This run uses the ASAP7 PDK with modified .lib files. The gates' delay, capacitance and power values were changed, so the results differ from those of the original ASAP7. The other PDK files (.lef, .gds, wire RC) are unchanged.

`config.mk`:
```
export PLATFORM = asap7
export DESIGN_NAME = uart_rx_fsm
export DESIGN_NICKNAME = d
export VERILOG_FILES = /design/src/rtl/uart_rx_fsm.sv
export SDC_FILE = /design/constraint.sdc
export NUM_CORES = 1
export LEC_CHECK = 0
export BC_NLDM_LIB_FILES = /design/modified/asap7sc7p5t_AO_RVT_FF_nldm_211120.lib /design/modified/asap7sc7p5t_INVBUF_RVT_FF_nldm_220122.lib /design/modified/asap7sc7p5t_OA_RVT_FF_nldm_211120.lib /design/modified/asap7sc7p5t_SIMPLE_RVT_FF_nldm_211120.lib /design/modified/asap7sc7p5t_SEQ_RVT_FF_nldm_220123.lib
export BUFFER_PORTS_ARGS = -buffer_cell BUFx2_ASAP7_75t_R
export CORE_MARGIN = 1
export CORE_UTILIZATION = 30
export CORNER = BC
export DETAILED_ROUTE_END_ITERATION = 6
export GPL_TIMING_DRIVEN = 0
export REMOVE_ABC_BUFFERS = 1
export SLEW_MARGIN = 20
export SYNTH_ARGS = -nofsm -noshare
export SYNTH_HDL_FRONTEND = slang
export SYNTH_SLANG_ARGS = --single-unit
```
`constraint.sdc`:
```
# times in ps, capacitances in fF
create_clock -name clck -period 270 [get_ports clck]
set_input_delay 40.5 -clock clck [delete_from_list [all_inputs] [get_ports clck]]
set_output_delay 40.5 -clock clck [all_outputs]
set_load 1 [all_outputs]
```
`src/rtl/uart_rx_fsm.sv`:
```
// UART receiver: oversampled start detection with glitch rejection, majority-voted
// mid-bit sampling, 8N1 / 8E1 / 8O1 framing, one-cycle result strobes.
module uart_rx_fsm #(
  parameter int PRESCALE = 8
) (
  input  logic       clck,
  input  logic       rst,
  input  logic       rx_in,
  input  logic       par_en,
  input  logic       par_typ,
  output logic [7:0] p_data,
  output logic       data_valid,
  output logic       par_err,
  output logic       stp_err,
  output logic       busy
);

  localparam int CW = $clog2(PRESCALE);
  localparam logic [CW-1:0] SMP0 = CW'(PRESCALE/2 - 1);
  localparam logic [CW-1:0] SMP1 = CW'(PRESCALE/2);
  localparam logic [CW-1:0] DEC  = CW'(PRESCALE/2 + 1);
  localparam logic [CW-1:0] LAST = CW'(PRESCALE - 1);

  typedef enum logic [2:0] {IDLE, START, DATA, PARITY, STOP} state_t;

  state_t          state, state_d;
  logic [CW-1:0]   edge_cnt, edge_cnt_d;
  logic [2:0]      bit_cnt, bit_cnt_d;
  logic [7:0]      shift, shift_d, p_data_d;
  logic            s0, s1, s0_d, s1_d;
  logic            pen_q, ptyp_q, pen_d, ptyp_d;
  logic            perr_pend, perr_pend_d;
  logic            dv_d, pe_d, se_d;
  logic            maj, at_dec, at_bnd;

  assign busy = (state != IDLE);

  always_comb begin
    maj         = (s0 & s1) | (s0 & rx_in) | (s1 & rx_in);
    at_dec      = (edge_cnt == DEC);
    at_bnd      = (edge_cnt == LAST);
    state_d     = state;
    // PRESCALE is a power of two, so the natural wrap marks the bit boundary
    edge_cnt_d  = edge_cnt + CW'(1);
    bit_cnt_d   = bit_cnt;
    shift_d     = shift;
    s0_d        = (edge_cnt == SMP0) ? rx_in : s0;
    s1_d        = (edge_cnt == SMP1) ? rx_in : s1;
    pen_d       = pen_q;
    ptyp_d      = ptyp_q;
    perr_pend_d = perr_pend;
    p_data_d    = p_data;
    dv_d        = 1'b0;
    pe_d        = 1'b0;
    se_d        = 1'b0;
    case (state)
      IDLE: begin
        edge_cnt_d = '0;
        if (!rx_in) begin
          state_d     = START;
          edge_cnt_d  = CW'(1);
          bit_cnt_d   = 3'd0;
          pen_d       = par_en;
          ptyp_d      = par_typ;
          perr_pend_d = 1'b0;
        end
      end
      START: begin
        if (at_dec && maj) begin
          state_d    = IDLE;
          edge_cnt_d = '0;
        end else if (at_bnd) begin
          state_d = DATA;
        end
      end
      DATA: begin
        if (at_dec) shift_d[bit_cnt] = maj;
        if (at_bnd) begin
          if (bit_cnt == 3'd7) begin
            state_d   = pen_q ? PARITY : STOP;
            bit_cnt_d = 3'd0;
          end else begin
            bit_cnt_d = bit_cnt + 3'd1;
          end
        end
      end
      PARITY: begin
        if (at_dec) perr_pend_d = (maj != (^shift ^ ptyp_q));
        if (at_bnd) state_d = STOP;
      end
      STOP: begin
        // finish at mid-stop so the next start edge is caught with no dead time
        if (at_dec) begin
          se_d       = ~maj;
          pe_d       = perr_pend;
          if (maj && !perr_pend) begin
            dv_d     = 1'b1;
            p_data_d = shift;
          end
          state_d    = IDLE;
          edge_cnt_d = '0;
        end
      end
      default: begin
        state_d    = IDLE;
        edge_cnt_d = '0;
      end
    endcase
  end

  always_ff @(posedge clck) begin
    if (!rst) begin
      state      <= IDLE;
      edge_cnt   <= '0;
      bit_cnt    <= 3'd0;
      shift      <= 8'h00;
      s0         <= 1'b1;
      s1         <= 1'b1;
      pen_q      <= 1'b0;
      ptyp_q     <= 1'b0;
      perr_pend  <= 1'b0;
      p_data     <= 8'h00;
      data_valid <= 1'b0;
      par_err    <= 1'b0;
      stp_err    <= 1'b0;
    end else begin
      state      <= state_d;
      edge_cnt   <= edge_cnt_d;
      bit_cnt    <= bit_cnt_d;
      shift      <= shift_d;
      s0         <= s0_d;
      s1         <= s1_d;
      pen_q      <= pen_d;
      ptyp_q     <= ptyp_d;
      perr_pend  <= perr_pend_d;
      p_data     <= p_data_d;
      data_valid <= dv_d;
      par_err    <= pe_d;
      stp_err    <= se_d;
    end
  end

endmodule

```
`asap7_excerpts/config.mk`:
```
# From asap7/config.mk (excerpt)
# A value set with ?= is a default, which the design's own settings replace.
export DONT_USE_CELLS          = *x1p*_ASAP7* *xp*_ASAP7*
export DONT_USE_CELLS          += SDF* ICG*
export IO_PLACER_H             ?= M4
export IO_PLACER_V             ?= M5
export MIN_ROUTING_LAYER       ?= M2
export MIN_CLK_ROUTING_LAYER   ?= M4
export MAX_ROUTING_LAYER       ?= M7
```
`asap7_excerpts/tech.lef`:
```
# From asap7/lef/asap7_tech_1x_201209.lef (excerpt)
LAYER M2
  TYPE ROUTING ;
  DIRECTION HORIZONTAL ;
  WIDTH 0.018 ;
  PITCH 0.045 0.036 ;
END M2
LAYER M3
  TYPE ROUTING ;
  DIRECTION VERTICAL ;
  PITCH 0.036 ;
  WIDTH 0.018 ;
END M3
LAYER M4
  TYPE ROUTING ;
  DIRECTION HORIZONTAL ;
  PITCH 0.048 ;
  WIDTH 0.024 ;
END M4
LAYER M5
  TYPE ROUTING ;
  DIRECTION VERTICAL ;
  PITCH 0.048 ;
  WIDTH 0.024 ;
END M5
LAYER M6
  TYPE ROUTING ;
  DIRECTION HORIZONTAL ;
  PITCH 0.064 ;
  WIDTH 0.032 ;
END M6
LAYER M7
  TYPE ROUTING ;
  DIRECTION VERTICAL ;
  PITCH 0.064 ;
  WIDTH 0.032 ;
  TYPE ROUTING ;
  DIRECTION VERTICAL ;
END M7
# From asap7/lef/asap7sc7p5t_28_R_1x_220121a.lef (excerpt)
SITE asap7sc7p5t
  CLASS CORE ;
  SIZE 0.054 BY 0.270 ;
END asap7sc7p5t
```
`asap7_excerpts/setRC.tcl`:
```
# From asap7/setRC.tcl (excerpt)
# kohm/um and fF/um, for estimates until the routed wires are extracted.
set_layer_rc -layer M2 -resistance 4.62311E-02 -capacitance 1.84542E-01
set_layer_rc -layer M3 -resistance 3.63251E-02 -capacitance 1.53955E-01
set_layer_rc -layer M4 -resistance 2.03083E-02 -capacitance 1.89434E-01
set_layer_rc -layer M5 -resistance 1.93005E-02 -capacitance 1.71593E-01
set_layer_rc -layer M6 -resistance 1.18619E-02 -capacitance 1.76146E-01
set_layer_rc -layer M7 -resistance 1.25311E-02 -capacitance 1.47030E-01
set_wire_rc -signal -resistance 3.23151E-02 -capacitance 1.73323E-01
set_wire_rc -clock -resistance 5.13971E-02 -capacitance 1.44549E-01
```
`asap7_excerpts/modified/cells.lib`:
```
/* modified .lib: these are not the original PDK's values */
/* An excerpt, not the whole library; the values are the modified ones that the flow read. It holds,
   for a selection of cell families, the type with the most instances after synthesis (run 1). Some
   cells of the worst setup path after layout (run 1) are included. Delay tables are given for some
   arcs of that path, cut to the rows and columns near its slews and loads. Of an arc's conditions,
   only those that set its delay on the path are kept. The other tables are samples, cut to their
   first index points. All files have the units and conditions of the first. Everything else is left
   out. */
/* /design/modified/asap7sc7p5t_AO_RVT_FF_nldm_211120.lib (modified) */
library (asap7sc7p5t_AO_RVT_FF_nldm_211120) {
  delay_model : table_lookup;
  capacitive_load_unit (1,ff);
  leakage_power_unit : "1pW";
  time_unit : "1ps";
  voltage_unit : "1V";
  input_threshold_pct_fall : 50;
  input_threshold_pct_rise : 50;
  nom_voltage : 0.77;
  output_threshold_pct_fall : 50;
  output_threshold_pct_rise : 50;
  slew_lower_threshold_pct_fall : 10;
  slew_lower_threshold_pct_rise : 10;
  slew_upper_threshold_pct_fall : 90;
  slew_upper_threshold_pct_rise : 90;
  lu_table_template (delay_template_7x7_x1) {
    variable_1 : input_net_transition;
    variable_2 : total_output_net_capacitance;
  }
  cell (AO21x1_ASAP7_75t_R) {
    area : 0.08748;
    leakage_power () {
      value : 86.936;
    }
    pin (Y) {
      direction : output;
      function : "(A1 * A2) + (B)";
      max_capacitance : 46.08;
      timing () {
        related_pin : "A1";
        timing_sense : positive_unate;
        timing_type : combinational;
        cell_rise (delay_template_7x7_x1) {
          index_1 ("5, 10");
          index_2 ("0.72, 1.44");
          values ( \
            "12.4286, 14.7214", \
            "13.3135, 15.6101" \
          );
        }
      }
    }
    pin (A1) {
      direction : input;
      capacitance : 0.620008;
    }
    pin (A2) {
      direction : input;
      capacitance : 0.634173;
    }
    pin (B) {
      direction : input;
      capacitance : 0.634463;
    }
  }
}
/* /design/modified/asap7sc7p5t_INVBUF_RVT_FF_nldm_220122.lib (modified) */
library (asap7sc7p5t_INVBUF_RVT_FF_nldm_211120) {
  lu_table_template (delay_template_7x7_x1) {
    variable_1 : input_net_transition;
    variable_2 : total_output_net_capacitance;
  }
  cell (BUFx2_ASAP7_75t_R) {
    area : 0.0729;
    leakage_power () {
      value : 92.1973;
    }
    pin (Y) {
      direction : output;
      function : "A";
      max_capacitance : 92.16;
      timing () {
        related_pin : "A";
        timing_sense : positive_unate;
        timing_type : combinational;
        cell_rise (delay_template_7x7_x1) {
          index_1 ("5, 10, 20");
          index_2 ("1.44, 2.88");
          values ( \
            "17.5812, 20.7497", \
            "19.6938, 22.8542", \
            "23.4375, 26.5783" \
          );
        }
      }
    }
    pin (A) {
      direction : input;
      capacitance : 0.68091;
    }
  }
  cell (INVx1_ASAP7_75t_R) {
    area : 0.04374;
    leakage_power () {
      value : 46.6412;
    }
    pin (Y) {
      direction : output;
      function : "!A";
      max_capacitance : 46.08;
      timing () {
        related_pin : "A";
        timing_sense : negative_unate;
        timing_type : combinational;
        cell_fall (delay_template_7x7_x1) {
          index_1 ("80, 160");
          index_2 ("2.88, 5.76, 11.52, 23.04");
          values ( \
            "29.3056, 43.4648, 64.7027, 97.7424", \
            "37.4087, 55.9293, 84.7148, 127.674" \
          );
        }
      }
    }
    pin (A) {
      direction : input;
      capacitance : 0.793111;
    }
  }
}
/* /design/modified/asap7sc7p5t_OA_RVT_FF_nldm_211120.lib (modified) */
library (asap7sc7p5t_OA_RVT_FF_nldm_211120) {
  lu_table_template (delay_template_7x7_x1) {
    variable_1 : input_net_transition;
    variable_2 : total_output_net_capacitance;
  }
  power_lut_template (power_template_7x7_x1) {
    variable_1 : input_transition_time;
    variable_2 : total_output_net_capacitance;
  }
  cell (OA211x2_ASAP7_75t_R) {
    area : 0.11664;
    leakage_power () {
      value : 117.561;
    }
    pin (Y) {
      direction : output;
      function : "(A1 * B * C) + (A2 * B * C)";
      max_capacitance : 92.16;
      timing () {
        related_pin : "C";
        timing_sense : positive_unate;
        timing_type : combinational;
        when : "(A1 * !A2 * B)";
        cell_rise (delay_template_7x7_x1) {
          index_1 ("40, 80, 160");
          index_2 ("1.44, 2.88");
          values ( \
            "27.3641, 30.6407", \
            "30.6002, 33.939", \
            "34.3464, 37.8511" \
          );
        }
      }
      internal_power () {
        related_pin : "C";
        when : "(!A1 * A2 * B)";
        rise_power (power_template_7x7_x1) {
          index_1 ("5, 10, 20");
          index_2 ("1.44, 2.88");
          values ( \
            "0.295083, 0.302797", \
            "0.292346, 0.299799", \
            "0.28895, 0.295246" \
          );
        }
      }
    }
    pin (A1) {
      direction : input;
      capacitance : 0.779279;
    }
    pin (A2) {
      direction : input;
      capacitance : 0.821403;
    }
    pin (B) {
      direction : input;
      capacitance : 0.629304;
    }
    pin (C) {
      direction : input;
      capacitance : 0.644056;
    }
  }
  cell (OA21x2_ASAP7_75t_R) {
    area : 0.10206;
    pin (Y) {
      direction : output;
      function : "(A1 * B) + (A2 * B)";
      max_capacitance : 92.16;
      timing () {
        related_pin : "A2";
        timing_sense : positive_unate;
        timing_type : combinational;
        cell_rise (delay_template_7x7_x1) {
          index_1 ("5, 10, 20");
          index_2 ("1.44, 2.88, 5.76");
          values ( \
            "17.04, 19.8841, 24.7797", \
            "18.5837, 21.4274, 26.3174", \
            "21.6371, 24.4733, 29.3656" \
          );
        }
      }
    }
    pin (A1) {
      direction : input;
      capacitance : 0.890434;
    }
    pin (A2) {
      direction : input;
      capacitance : 0.933826;
    }
    pin (B) {
      direction : input;
      capacitance : 0.916302;
    }
  }
}
/* /design/modified/asap7sc7p5t_SIMPLE_RVT_FF_nldm_211120.lib (modified) */
library (asap7sc7p5t_SIMPLE_RVT_FF_nldm_250407) {
  lu_table_template (delay_template_7x7) {
    variable_1 : input_net_transition;
    variable_2 : total_output_net_capacitance;
  }
  power_lut_template (power_template_7x7) {
    variable_1 : input_transition_time;
    variable_2 : total_output_net_capacitance;
  }
  cell (AND3x1_ASAP7_75t_R) {
    area : 0.08748;
    cell_leakage_power : 77.3788;
    leakage_power () {
      value : 77.3788;
    }
    pin (Y) {
      direction : output;
      function : "(A * B * C)";
      max_capacitance : 46.08;
      timing () {
        related_pin : "A";
        timing_sense : positive_unate;
        timing_type : combinational;
        cell_rise (delay_template_7x7) {
          index_1 ("5, 10");
          index_2 ("0.72, 1.44");
          values ( \
            "18.2792, 21.2501", \
            "19.7365, 22.6908" \
          );
        }
      }
    }
    pin (A) {
      direction : input;
      capacitance : 0.908118;
    }
    pin (B) {
      direction : input;
      capacitance : 0.851301;
    }
    pin (C) {
      direction : input;
      capacitance : 0.89713;
    }
  }
  cell (MAJx2_ASAP7_75t_R) {
    area : 0.13122;
    cell_leakage_power : 170.774;
    leakage_power () {
      value : 170.774;
    }
    pin (Y) {
      direction : output;
      function : "(A * B) + (A * C) + (B * C)";
      max_capacitance : 92.16;
      timing () {
        related_pin : "A";
        timing_sense : positive_unate;
        timing_type : combinational;
        cell_rise (delay_template_7x7) {
          index_1 ("5, 10");
          index_2 ("1.44, 2.88");
          values ( \
            "22.1045, 25.5243", \
            "24.0256, 27.4402" \
          );
        }
      }
    }
    pin (A) {
      direction : input;
      capacitance : 0.778905;
    }
    pin (B) {
      direction : input;
      capacitance : 1.47583;
    }
    pin (C) {
      direction : input;
      capacitance : 1.27093;
    }
  }
  cell (NAND2x1_ASAP7_75t_R) {
    area : 0.08748;
    cell_leakage_power : 91.2785;
    leakage_power () {
      value : 91.2785;
    }
    pin (Y) {
      direction : output;
      function : "(!A) + (!B)";
      max_capacitance : 46.08;
      timing () {
        related_pin : "A";
        timing_sense : negative_unate;
        timing_type : combinational;
        cell_rise (delay_template_7x7) {
          index_1 ("5, 10");
          index_2 ("0.72, 1.44");
          values ( \
            "7.13454, 8.97662", \
            "8.64246, 10.4955" \
          );
        }
      }
      internal_power () {
        related_pin : "B";
        rise_power (power_template_7x7) {
          index_1 ("5, 10");
          index_2 ("0.72, 1.44, 2.88");
          values ( \
            "0.220143, 0.240688, 0.259485", \
            "0.200784, 0.218608, 0.23934" \
          );
        }
      }
    }
    pin (A) {
      direction : input;
      capacitance : 1.0574;
    }
    pin (B) {
      direction : input;
      capacitance : 1.05894;
    }
  }
  cell (NOR2x1_ASAP7_75t_R) {
    area : 0.08748;
    cell_leakage_power : 42.6618;
    leakage_power () {
      value : 42.6618;
    }
    pin (Y) {
      direction : output;
      function : "(!A * !B)";
      max_capacitance : 46.08;
      timing () {
        related_pin : "B";
        timing_sense : negative_unate;
        timing_type : combinational;
        cell_rise (delay_template_7x7) {
          index_1 ("10, 20");
          index_2 ("1.44, 2.88");
          values ( \
            "15.0882, 21.1931", \
            "19.044, 26.1894" \
          );
        }
      }
    }
    pin (A) {
      direction : input;
      capacitance : 1.35091;
    }
    pin (B) {
      direction : input;
      capacitance : 1.3692;
    }
  }
  cell (OR3x1_ASAP7_75t_R) {
    area : 0.08748;
    cell_leakage_power : 107.026;
    leakage_power () {
      value : 107.026;
    }
    pin (Y) {
      direction : output;
      function : "(A) + (B) + (C)";
      max_capacitance : 46.08;
      timing () {
        related_pin : "A";
        timing_sense : positive_unate;
        timing_type : combinational;
        cell_rise (delay_template_7x7) {
          index_1 ("5, 10, 20");
          index_2 ("0.72, 1.44, 2.88");
          values ( \
            "10.9841, 13.2727, 17.5624", \
            "12.5314, 14.8229, 19.1209", \
            "14.645, 16.9695, 21.3263" \
          );
        }
      }
    }
    pin (A) {
      direction : input;
      capacitance : 0.902099;
    }
    pin (B) {
      direction : input;
      capacitance : 0.846198;
    }
    pin (C) {
      direction : input;
      capacitance : 0.89185;
    }
  }
  cell (XNOR2x2_ASAP7_75t_R) {
    area : 0.16038;
    cell_leakage_power : 135.841;
    leakage_power () {
      value : 135.841;
    }
    pin (Y) {
      direction : output;
      function : "(A * B) + (!A * !B)";
      max_capacitance : 92.16;
      timing () {
        related_pin : "A";
        timing_sense : non_unate;
        timing_type : combinational;
        cell_rise (delay_template_7x7) {
          index_1 ("5, 10");
          index_2 ("1.44, 2.88, 5.76");
          values ( \
            "27.9927, 31.0536, 36.5492", \
            "29.5524, 32.6207, 38.1108" \
          );
        }
      }
    }
    pin (A) {
      direction : input;
      capacitance : 1.39609;
    }
    pin (B) {
      direction : input;
      capacitance : 1.3085;
    }
  }
}
/* /design/modified/asap7sc7p5t_SEQ_RVT_FF_nldm_220123.lib (modified) */
library (asap7sc7p5t_SEQ_RVT_FF_nldm_220123) {
  lu_table_template (delay_template_7x7) {
    variable_1 : input_net_transition;
    variable_2 : total_output_net_capacitance;
  }
  power_lut_template (passive_power_template_7x1) {
    variable_1 : input_transition_time;
  }
  cell (DFFHQNx1_ASAP7_75t_R) {
    area : 0.2916;
    leakage_power () {
      value : 153.712;
    }
    pin (QN) {
      direction : output;
      function : "IQN";
      max_capacitance : 46.08;
      timing () {
        related_pin : "CLK";
        timing_sense : non_unate;
        timing_type : rising_edge;
        cell_rise (delay_template_7x7) {
          index_1 ("20, 40");
          index_2 ("11.52, 23.04, 46.08");
          values ( \
            "67.4411, 96.021, 152.7", \
            "70.9272, 99.5112, 156.181" \
          );
        }
      }
    }
    pin (CLK) {
      direction : input;
      capacitance : 0.563771;
      internal_power () {
        when : "(!D * !QN)";
        fall_power (passive_power_template_7x1) {
          index_1 ("5, 10");
          values ( \
            "0.59125, 0.586477" \
          );
        }
      }
    }
    pin (D) {
      direction : input;
      capacitance : 0.671058;
    }
    ff (IQN,IQNN) {
      clocked_on : "CLK";
      next_state : "!D";
    }
  }
}
```
The following results are with the modified .lib, not the original.
== The excerpt's cells in the synthesized netlist (run 1) ==
{| class="wikitable"
|+ Cells by type
! library cell !! count !! area (um^2)
|-
| DFFHQNx1 || 33 || 9.623
|-
| INVx1 || 33 || 1.443
|-
| OA211x2 || 21 || 2.449
|-
| NAND2x1 || 21 || 1.837
|-
| AO21x1 || 12 || 1.050
|-
| XNOR2x2 || 9 || 1.443
|-
| BUFx2 || 8 || 0.583
|-
| AND3x1 || 7 || 0.612
|-
| NOR2x1 || 7 || 0.612
|-
| OA21x2 || 6 || 0.612
|-
| OR3x1 || 5 || 0.437
|-
| MAJx2 || 2 || 0.262
|-
| types not in the excerpt (18) || 42 || 5.147
|-
| total || 206 || 26.113
|}

== Worst setup path after layout (run 1), arc by arc ==
Extracted parasitics: loads include the wires, and delays are computed at the effective capacitance, not at the whole load.

* Kind: reg2reg
* Clock arrival at the launching flip-flop: 55.4 ps

{| class="wikitable"
|+ Arcs
! library cell !! timing arc !! edges !! input wire delay (ps) !! slew at the input (ps) !! load (fF) !! arc delay (ps) !! arrival at the output (ps)
|-
| DFFHQNx1 || CLK -> QN || rise -> rise || 0.0 || 32.8 || 15.35 || 77.9 || 133.3
|-
| INVx1 || A -> Y || rise -> fall || 2.6 || 95.8 || 7.41 || 52.2 || 188.2
|-
| OA221x2 || A2 -> Y || fall -> fall || 0.2 || 71.0 || 2.50 || 53.1 || 241.5
|-
| NOR2x1 || B -> Y || fall -> rise || 0.3 || 15.7 || 2.87 || 23.9 || 265.7
|-
| OA211x2 || C -> Y || rise -> rise || 0.2 || 42.5 || 1.02 || 26.6 || 292.4
|-
| OA21x2 || A2 -> Y || rise -> rise || 0.1 || 10.2 || 0.72 || 17.2 || 309.7
|}

* Arrival: 309.7 ps
* Data required time: 320.2 ps
* Setup slack: 10.5 ps

The following results are with the modified .lib, not the original.
==> impl_metrics.ini, run 1 <==
[place]
dp_cells = 277
io_buffers = 16
place_congestion = 0.525
placed_cell_area_um2 = 27.9
hpwl_um = 298

[clock_network]
cts_tree = built
post-cts-setup-buffers = 0
h-tree-depth = 2
cts.clk_slew.worst_paths_ps = 34
clock-root-buffer = BUFx2
clkLatencyLatePin_ps = 56
hold_buffers = 0
cts_resized = 0
cts_made_buffers = 5
clk_path_buf_depth = 2
cts.sinks = 33

[yosys]
ys_ff_latch = 33
avgSynthCellArea_um2 = 0.127
ys.flop_type = DFFHQNx1
yosysTopAreaCellShare_pct = 36.9
ys_seq_area_share_pct = 36.9
synthArstFlopShare_pct = 0
yosys_warnings = 1
syn_inst = 206
yosysTopAreaCell = DFFHQNx1
mappedNetlistArea_um2 = 26.1
synth_cell_types = 30
synthTopCellsByArea = DFFHQNx1, OA211x2, NAND2x1, INVx1, XNOR2x2

[route]
antenna_left = 0
dr.first_iter.drc_count = 51
route.detailed.drc = 0
wl_per_cell_um = 1.46
dr.pass1.iters = 3
via_count = 1639
routed_wl_um = 417
vias_per_cell = 5.75

[sta]
finalSetupViolations = 0
worstMarginPinSlew_ps = 140
hold_viol_final = 0
fin_crit_sh_pct = 96.1
maxSlewViolCount = 0
slew_headroom_pct = 56.3
rsz0062_at_grt = false
fin_skew_ps = 4.07
min_period_ps = 260
max_freq_ghz = 3.85
fin_setup_tns_ps = 0

[critical_path]
critPathSlowestCell = DFFHQNx1
cp-end-kind = register
crit_chain = INVx1, OA221x2, NOR2x1, OA211x2, OA21x2
crit_path_max_fanout = 14
slowest_delay_ps = 78
worst-path-buf-inv = 1
worst_r2r_endpoint = state[1]
timing.rr.start = state[1]
crit_type = reg2reg
start_kind = register
setup.worst_path.end = state[1]
arrival_ps = 310
r2r_setup_slack_ps = 10
cp.required_ps = 320
r2r_cells = 5
cp_top_family = compound AO/OA/AOI/OAI gates
cp-startpoint = state[1]
cp.depth = 5

[pwr]
power.switching_mw = 0.131
power_frac_seq_pct = 45.8
powerDensity_mw_per_mm2 = 13300
ir_worst_vdd_mv = 4.20
p_leak_nw = 19.2
combPwrFrac_pct = 23.7
clockPowerShare_pct = 30.5
internal_power_mw = 0.248
swShare_pct = 34.5

[final_layout]
area_growth_syn_to_layout_pct = 9.38
utilization_pct = 33.5
final_nets = 221
fin_cells = 285
stdcell_area_um2 = 28.6
post_route_cells_drive_above_1_share_pct = 35.5
fill_cells = 399
antenna_cells = 0
layout_common_cells = INVx1, DFFHQNx1, BUFx2

[worst_hold_path]
hp-class = in2reg
hold_start = par_typ

[floorplanning]
die_area_um2 = 128
start_util_pct = 30.6
chipWidth_um = 11.3
io_pins = 17
rows = 34
core_area_um2 = 85.3
die_h_um = 11.3

[global_routing]
grt_max_degree = 33
globalRoutem4Util_pct = 1.83
grt.m3_usage_pct = 8.02
use_m2_pct = 9.75
track_usage_pct = 4.33
grt_pass1_vias = 1542
overflow = 0
grt_pass1_wl_um = 697
busiest_layer = M2

[status]
outcome = finished, final reports clean

[job]
maxCapViolations = 0
metrics by stage:
step / worst slack (ps) / hold slack [ps] / total power [mW]
6_report: 10.5 / 10.3 / 0.379
5_1_grt: 4.46 / 6.73 / 0.391
4_1_cts: 2.10 / 8.31 / 0.382
3_5_place_dp: -4.73 / 48.5 / 0.269
3_3_place_gp: -4.75 / 48.5 / 0.270
2_1_floorplan: 26.9 / 36.1 / 0.255
cell families (layout without fill, tap and decap cells):
group,Yosys count,in the layout,share of synthesized area (%)
flops,33,33,36.9
buf+inv,47,58,11.2
fa+ha+maj,2,2,1.01
xor+xnor,11,11,6.76
compound gates,53,53,23.0
simple gates,60,60,21.2
cell usage after synthesis, drive strengths merged (2+ instances only):
cell type,number
OAI21,5
AOI21,4
OA211,21
INV,34
AO21,12
OA21,6
DFFHQN,33
AND2,6
MAJ,2
XNOR2,9
NOR2,8
OR3,5
AOI211,2
XOR2,2
OR4,3
AND4,5
OR2,3
BUF,13
NAND2,21
AND3,7
power by group through the flow:
stage	Clock, mW	Combinational (mW)	Sequential [mW]
after detailed placement	0	0.0896	0.180
final	0.116	0.0900	0.174
after CTS	0.118	0.0901	0.174
after global placement	0	0.0899	0.180
after floorplan	0	0.0772	0.178
after global routing	0.123	0.0932	0.174
how the worst min path moves through the flow:
stage              end  slack [ps]  cells after the start
2_1_floorplan       s1          36                      1
3_3_place_gp   par_err          48                      2
3_5_place_dp   par_err          48                      2
4_1_cts         ptyp_q           8                      2
5_1_grt         ptyp_q           7                      2
6_report        ptyp_q          10                      2
metal layers:
metal	vias up	wire, µm
M7	-	0
M6	0	0
M5	0	11
M4	13	39
M3	65	191
M2	855	174
M1	706	-
flip-flops by register name (all words and copies together), names as in the netlist, 3 cells and up:
register  flops
bit_cnt       3
p_data        8
edge_cnt      3
state         3
shift         8
final cells by class:
class,instances,area [µm²],area share (%)
clock buffers,7,0.612,2.14
clock inverters,1,0.0729,0.255
inverters,34,1.53,5.36
multi-input cells,126,13.6,47.5
flip-flops and latches,33,9.62,33.7
well taps,68,1.98,6.94
repair buffers,16,1.17,4.08
No activity file was read; power rests on OpenSTA's default activity.
==> run 2, diff against run 1 <==
--- a/config.mk
+++ b/config.mk
@@ -6,4 +6,5 @@
 export NUM_CORES = 1
 export LEC_CHECK = 0
+export ABC_AREA = 1
 export BC_NLDM_LIB_FILES = /design/modified/asap7sc7p5t_AO_RVT_FF_nldm_211120.lib /design/modified/asap7sc7p5t_INVBUF_RVT_FF_nldm_220122.lib /design/modified/asap7sc7p5t_OA_RVT_FF_nldm_211120.lib /design/modified/asap7sc7p5t_SIMPLE_RVT_FF_nldm_211120.lib /design/modified/asap7sc7p5t_SEQ_RVT_FF_nldm_220123.lib
 export BUFFER_PORTS_ARGS = -buffer_cell BUFx2_ASAP7_75t_R
==> constraint.sdc (replaced) <==
# times in ps, capacitances in fF
create_clock -name clck -period 270 [get_ports clck]
set_input_delay 54 -clock clck [delete_from_list [all_inputs] [get_ports clck]]
set_output_delay 54 -clock clck [all_outputs]
set_load 1 [all_outputs]
The following results are with the modified .lib, not the original.
==> run 2 against run 1 <==
  * Fmax grew 12%
  * First-iteration DRC count fell by 67%
  * Area after synthesis up 14%
  * Die area up 11%
  * Clock power about the same
  * Largest power group is now combinational cells
==> impl_metrics.ini, run 2 <==
[yosys]
yosys.area_share.simple_pct = 35.0
synth-xor-area-share_pct = 0
synth_comb_area_leader = simple AND/OR/NAND/NOR gates
synth_cell_types = 26
synthArstFlopShare_pct = 0
syn_inst = 267
ys.flop_type = DFFHQNx1
synth_compound_area_share_pct = 21.7
yosysTopAreaCellShare_pct = 32.4
mappedNetlistArea_um2 = 29.7
synth_common_cells = NAND2x1, INVx1, DFFHQNx1
ys_seq_area_share_pct = 32.4
ys_ff_latch = 33
avgSynthCellArea_um2 = 0.111
synth_fa_ha_area_share_pct = 0
synth.most_common_cell = NAND2x1
synthTopCellsByArea = DFFHQNx1, NAND2x1, INVx1, AOI21x1, AO21x1
yosysTopAreaCell = DFFHQNx1
yosys_warnings = 1

[clock_network]
cts.clk_slew.worst_paths_ps = 35
post-cts-setup-buffers = 0
hold_buffers = 0
cts_resized = 0
cts_made_buffers = 5
cts.sinks = 33
h-tree-depth = 2
clk_path_buf_depth = 2
clock-root-buffer = BUFx2
clkLatencyLatePin_ps = 55
cts_tree = built

[pwr]
powerDensity_mw_per_mm2 = 17800
power.switching_mw = 0.270
p_leak_nw = 23.2
combPwrFrac_pct = 45.0
power_frac_seq_pct = 35.4
internal_power_mw = 0.325
fin_total_pwr_mw = 0.595
clockPowerShare_pct = 19.6
swShare_pct = 45.4
ir_worst_vdd_mv = 3.79

[sta]
maxSlewViolCount = 0
fin_setup_tns_ps = 0
fin_skew_ps = 4.43
hold_viol_final = 0
max_freq_ghz = 4.30
fin_crit_sh_pct = 86.1
min_period_ps = 232
rsz0062_at_grt = false
setup_ws_ps = 37.5
worstMarginPinSlew_ps = 170
finalSetupViolations = 0
slew_headroom_pct = 46.9

[route]
m2_length_um = 195
dr.first_iter.drc_count = 17
routed_wl_um = 447
dr.pass1.iters = 3
vias_per_cell = 5.37
dr_wl_m3_um = 219
antenna_left = 0
wl_m4_um = 21
route.detailed.drc = 0
wl_per_cell_um = 1.24
via_count = 1933

[place]
io_buffers = 16
place_congestion = 0.516
hpwl_um = 359
pre_cts_ws_ps = 33.4
placed_cell_area_um2 = 32.8

[global_routing]
use_m2_pct = 9.69
globalRoutem4Util_pct = 1.32
busiest_layer = M2
grt_pass1_wl_um = 797
overflow = 0
grt_pass1_vias = 1921
track_usage_pct = 4.28
grt_max_degree = 24
grt.m3_usage_pct = 8.44

[final_layout]
area_growth_syn_to_layout_pct = 12.5
antenna_cells = 0
post_route_cells_drive_above_1_share_pct = 19.1
multi_input_area_um2 = 16.8
largestRegisters = p_data (8), shift (8)
final_nets = 292
final-seq-area_um2 = 9.62
final_common_cell = NAND2x1
layout_common_cells = NAND2x1, INVx1, DFFHQNx1
stdcell_area_um2 = 33.5
fill_cells = 509

[critical_path]
crit_type = reg2out
arrival_ps = 178
cp-startpoint = state[0]
cp.required_ps = 216
cp-end-kind = output pin
start_kind = register
crit_path_max_fanout = 4
timing.rr.start = state[0]

[floorplanning]
rows = 36
io_pins = 17
chipWidth_um = 12.0
die_area_um2 = 143
core_area_um2 = 96.1
die_h_um = 12.0
start_util_pct = 31.0

[status]
outcome = finished, final reports clean

[worst_hold_path]
hp-class = in2reg
hold_start = par_en

[job]
maxCapViolations = 0
run 2: final timing paths:
check | cells after the start | endpoint | slack, ps
worst max-delay path | 4 | busy | 38
worst min-delay path | 2 | pen_q | 25
worst max register to register | 7 | p_data[2] | 59
worst min register to register | 1 | p_data[3] | 42
run 2: through the flow:
| stage | hold WS (ps) | instances | util [%] |
|---|---|---|---|
| 6_report | 24.7 | 360 | 34.8 |
| 5_1_grt | 22.1 | 360 | 34.8 |
| 4_1_cts | 23.1 | 360 | 34.8 |
| 3_5_place_dp | 41.1 | 352 | 34.1 |
| 3_3_place_gp | 40.7 | 352 | 34.1 |
| 2_1_floorplan | 38.2 | 264 | - |
run 2: final cells by class:
type,count,area share (%)
Inverter,65,9.11
Sequential cell,33,28.8
Clock inverter,1,0.218
Timing Repair Buffer,16,3.49
Tap cell,72,6.27
Clock buffer,7,1.83
Multi-Input combinational cell,166,50.3
run 2: cells by family after synthesis:
group / Yosys count
AO/OA/AOI/OAI: 59
flip-flops: 33
AND/OR/NAND/NOR: 107
buffers and inverters: 68
run 2: routing by layer:
layer	up-vias	part of all wire, %
M7	-	0
M1	858	-
M6	0	0
M3	31	49
M5	0	2.7
M2	1032	44
M4	12	4.7
run 2: power by group through the flow:
stage	registers (mW)	logic (mW)	clock network (mW)
floorplan	0.214	0.244	0
global placement	0.217	0.267	0
detailed placement	0.217	0.268	0
CTS	0.211	0.269	0.118
global route	0.213	0.283	0.124
finish	0.211	0.267	0.117
run 2: worst max-delay path, stage by stage, from the launching register on:
cell and delay (ps):
DFFHQNx1 52, NAND2x1 22, INVx2 14, NAND2x2 12, BUFx2 23
==> run 3, diff against run 2 <==
CELL_PAD_IN_SITES_DETAIL_PLACEMENT = 1   (was not set)
CELL_PAD_IN_SITES_GLOBAL_PLACEMENT = 1   (was not set)
PLACE_DENSITY_LB_ADDON = 0.1   (was not set)
SLEW_MARGIN = not set   (was 20)
The following results are with the modified .lib, not the original.
==> run 3 against run 2 <==
  * Via count down 1.7%
  * Setup slack gained 0.052 ps
  * Design area increased by 0.65%
  * Critical path type unchanged
  * Sequential cell count unchanged
  * Largest cell class unchanged
  * Register-to-register slack barely moved
  * First-iteration DRC count is 12% lower
  * Non-clock buffer count did not move
  * Highest routed layer unchanged
==> impl_metrics.ini, run 3 (synthesis results as in run 2) <==
[route]
dr_wl_m3_um = 238
vias_per_cell = 5.28
dr.pass1.iters = 2
routed_wl_um = 521
via_count = 1900
antenna_left = 0
wl_m4_um = 18
dr.first_iter.drc_count = 15
route.detailed.drc = 0
wl_per_cell_um = 1.45
m2_length_um = 248

[floorplanning]
die_area_um2 = 143
io_pins = 17
start_util_pct = 31.0
chipWidth_um = 12.0
die_h_um = 12.0
core_area_um2 = 96.1
rows = 36

[sta]
fin_crit_sh_pct = 86.1
max_freq_ghz = 4.30
fin_skew_ps = 4.56
finalSetupViolations = 0
rsz0062_at_grt = false
slew_headroom_pct = 44.4
fin_setup_tns_ps = 0
worstMarginPinSlew_ps = 178
maxSlewViolCount = 0
hold_viol_final = 0
min_period_ps = 232

[final_layout]
layout_common_cells = NAND2x1, INVx1, DFFHQNx1
post_route_cells_drive_above_1_share_pct = 19.1
area_growth_syn_to_layout_pct = 13.2
antenna_cells = 0
final_nets = 292
largestRegisters = p_data (8), shift (8)
fin_cells = 360
final_common_cell = NAND2x1

[pwr]
p_leak_nw = 23.5
ir_worst_vdd_mv = 2.98
fin_total_pwr_mw = 0.626
powerDensity_mw_per_mm2 = 18600

[critical_path]
crit_path_max_fanout = 4
start_kind = register
cp-end-kind = output pin
r2r_cells = 7
arrival_ps = 178
r2r_setup_slack_ps = 58
cp.required_ps = 216
timing.rr.start = state[0]
worst_r2r_endpoint = p_data[2]
crit_type = reg2out

[clock_network]
clock-root-buffer = BUFx2
cts_tree = built
cts.clk_slew.worst_paths_ps = 35
clk_path_buf_depth = 2
cts_made_buffers = 5
clkLatencyLatePin_ps = 56
h-tree-depth = 2
cts.sinks = 33
hold_buffers = 0
post-cts-setup-buffers = 0
cts_resized = 0

[place]
io_buffers = 16
place_congestion = 0.500
dp_cells = 352
hpwl_um = 418

[status]
outcome = finished, final reports clean

[global_routing]
grt_pass1_vias = 1991
overflow = 0
grt_pass1_wl_um = 901
grt_max_degree = 24
track_usage_pct = 5.03

[worst_hold_path]
hold_end = pen_q
hp-class = in2reg
whs_path_depth = 2
hold_start = par_en

[job]
maxCapViolations = 0
run 3: power by group:
part | internal [mW] | total (mW) | switching [mW] | leakage, nW
combinational | 0.102 | 0.270 | 0.167 | 17.3
clock | 0.0738 | 0.146 | 0.0726 | 0.761
sequential | 0.177 | 0.211 | 0.0335 | 5.44
run 3: worst max path at each step:
stage	from	endpoint	slack [ps]	cells past startpoint
2_1_floorplan	edge_cnt[0]	shift[3]	79	8
3_3_place_gp	rst	shift[0]	28	4
3_5_place_dp	rst	shift[0]	28	4
4_1_cts	state[0]	busy	34	4
5_1_grt	state[0]	busy	28	4
6_report	state[0]	busy	38	4
run 3: routing by layer:
metal | part of all wire (%) | GRT usage (%) | vias up
M1 | - | - | 858
M2 | 48 | 11.8 | 988
M3 | 46 | 9.66 | 38
M4 | 3.5 | 1.55 | 16
M5 | 2.9 | 1.58 | 0
M6 | 0 | 0 | 0
M7 | 0 | 0 | -
run 3: layout make-up:
class	count	area, µm²
Fill cell	605	62.4
Multi-Input combinational cell	166	16.8
Sequential cell	33	9.62
Inverter	65	3.05
Tap cell	72	2.10
Timing Repair Buffer	16	1.17
Clock buffer	8	0.904
run 3: stage by stage:
step                      setup WS [ps]  cell area, µm²  hold WS [ps]  utilization, %
after floorplan                    78.7            29.5          38.2               -
after global placement             28.2            32.8          40.9            34.1
after detailed placement           27.9            32.8          40.7            34.1
after CTS                          34.4            33.7          22.7            35.1
after global routing               27.8            33.7          20.9            35.1
final                              37.6            33.7          24.4            35.1
run 3: worst max-delay path, cell delays in order (launching register included):
cell,delay [ps]
DFFHQNx1,52
NAND2x1,21
INVx2,14
NAND2x2,12
BUFx2,23
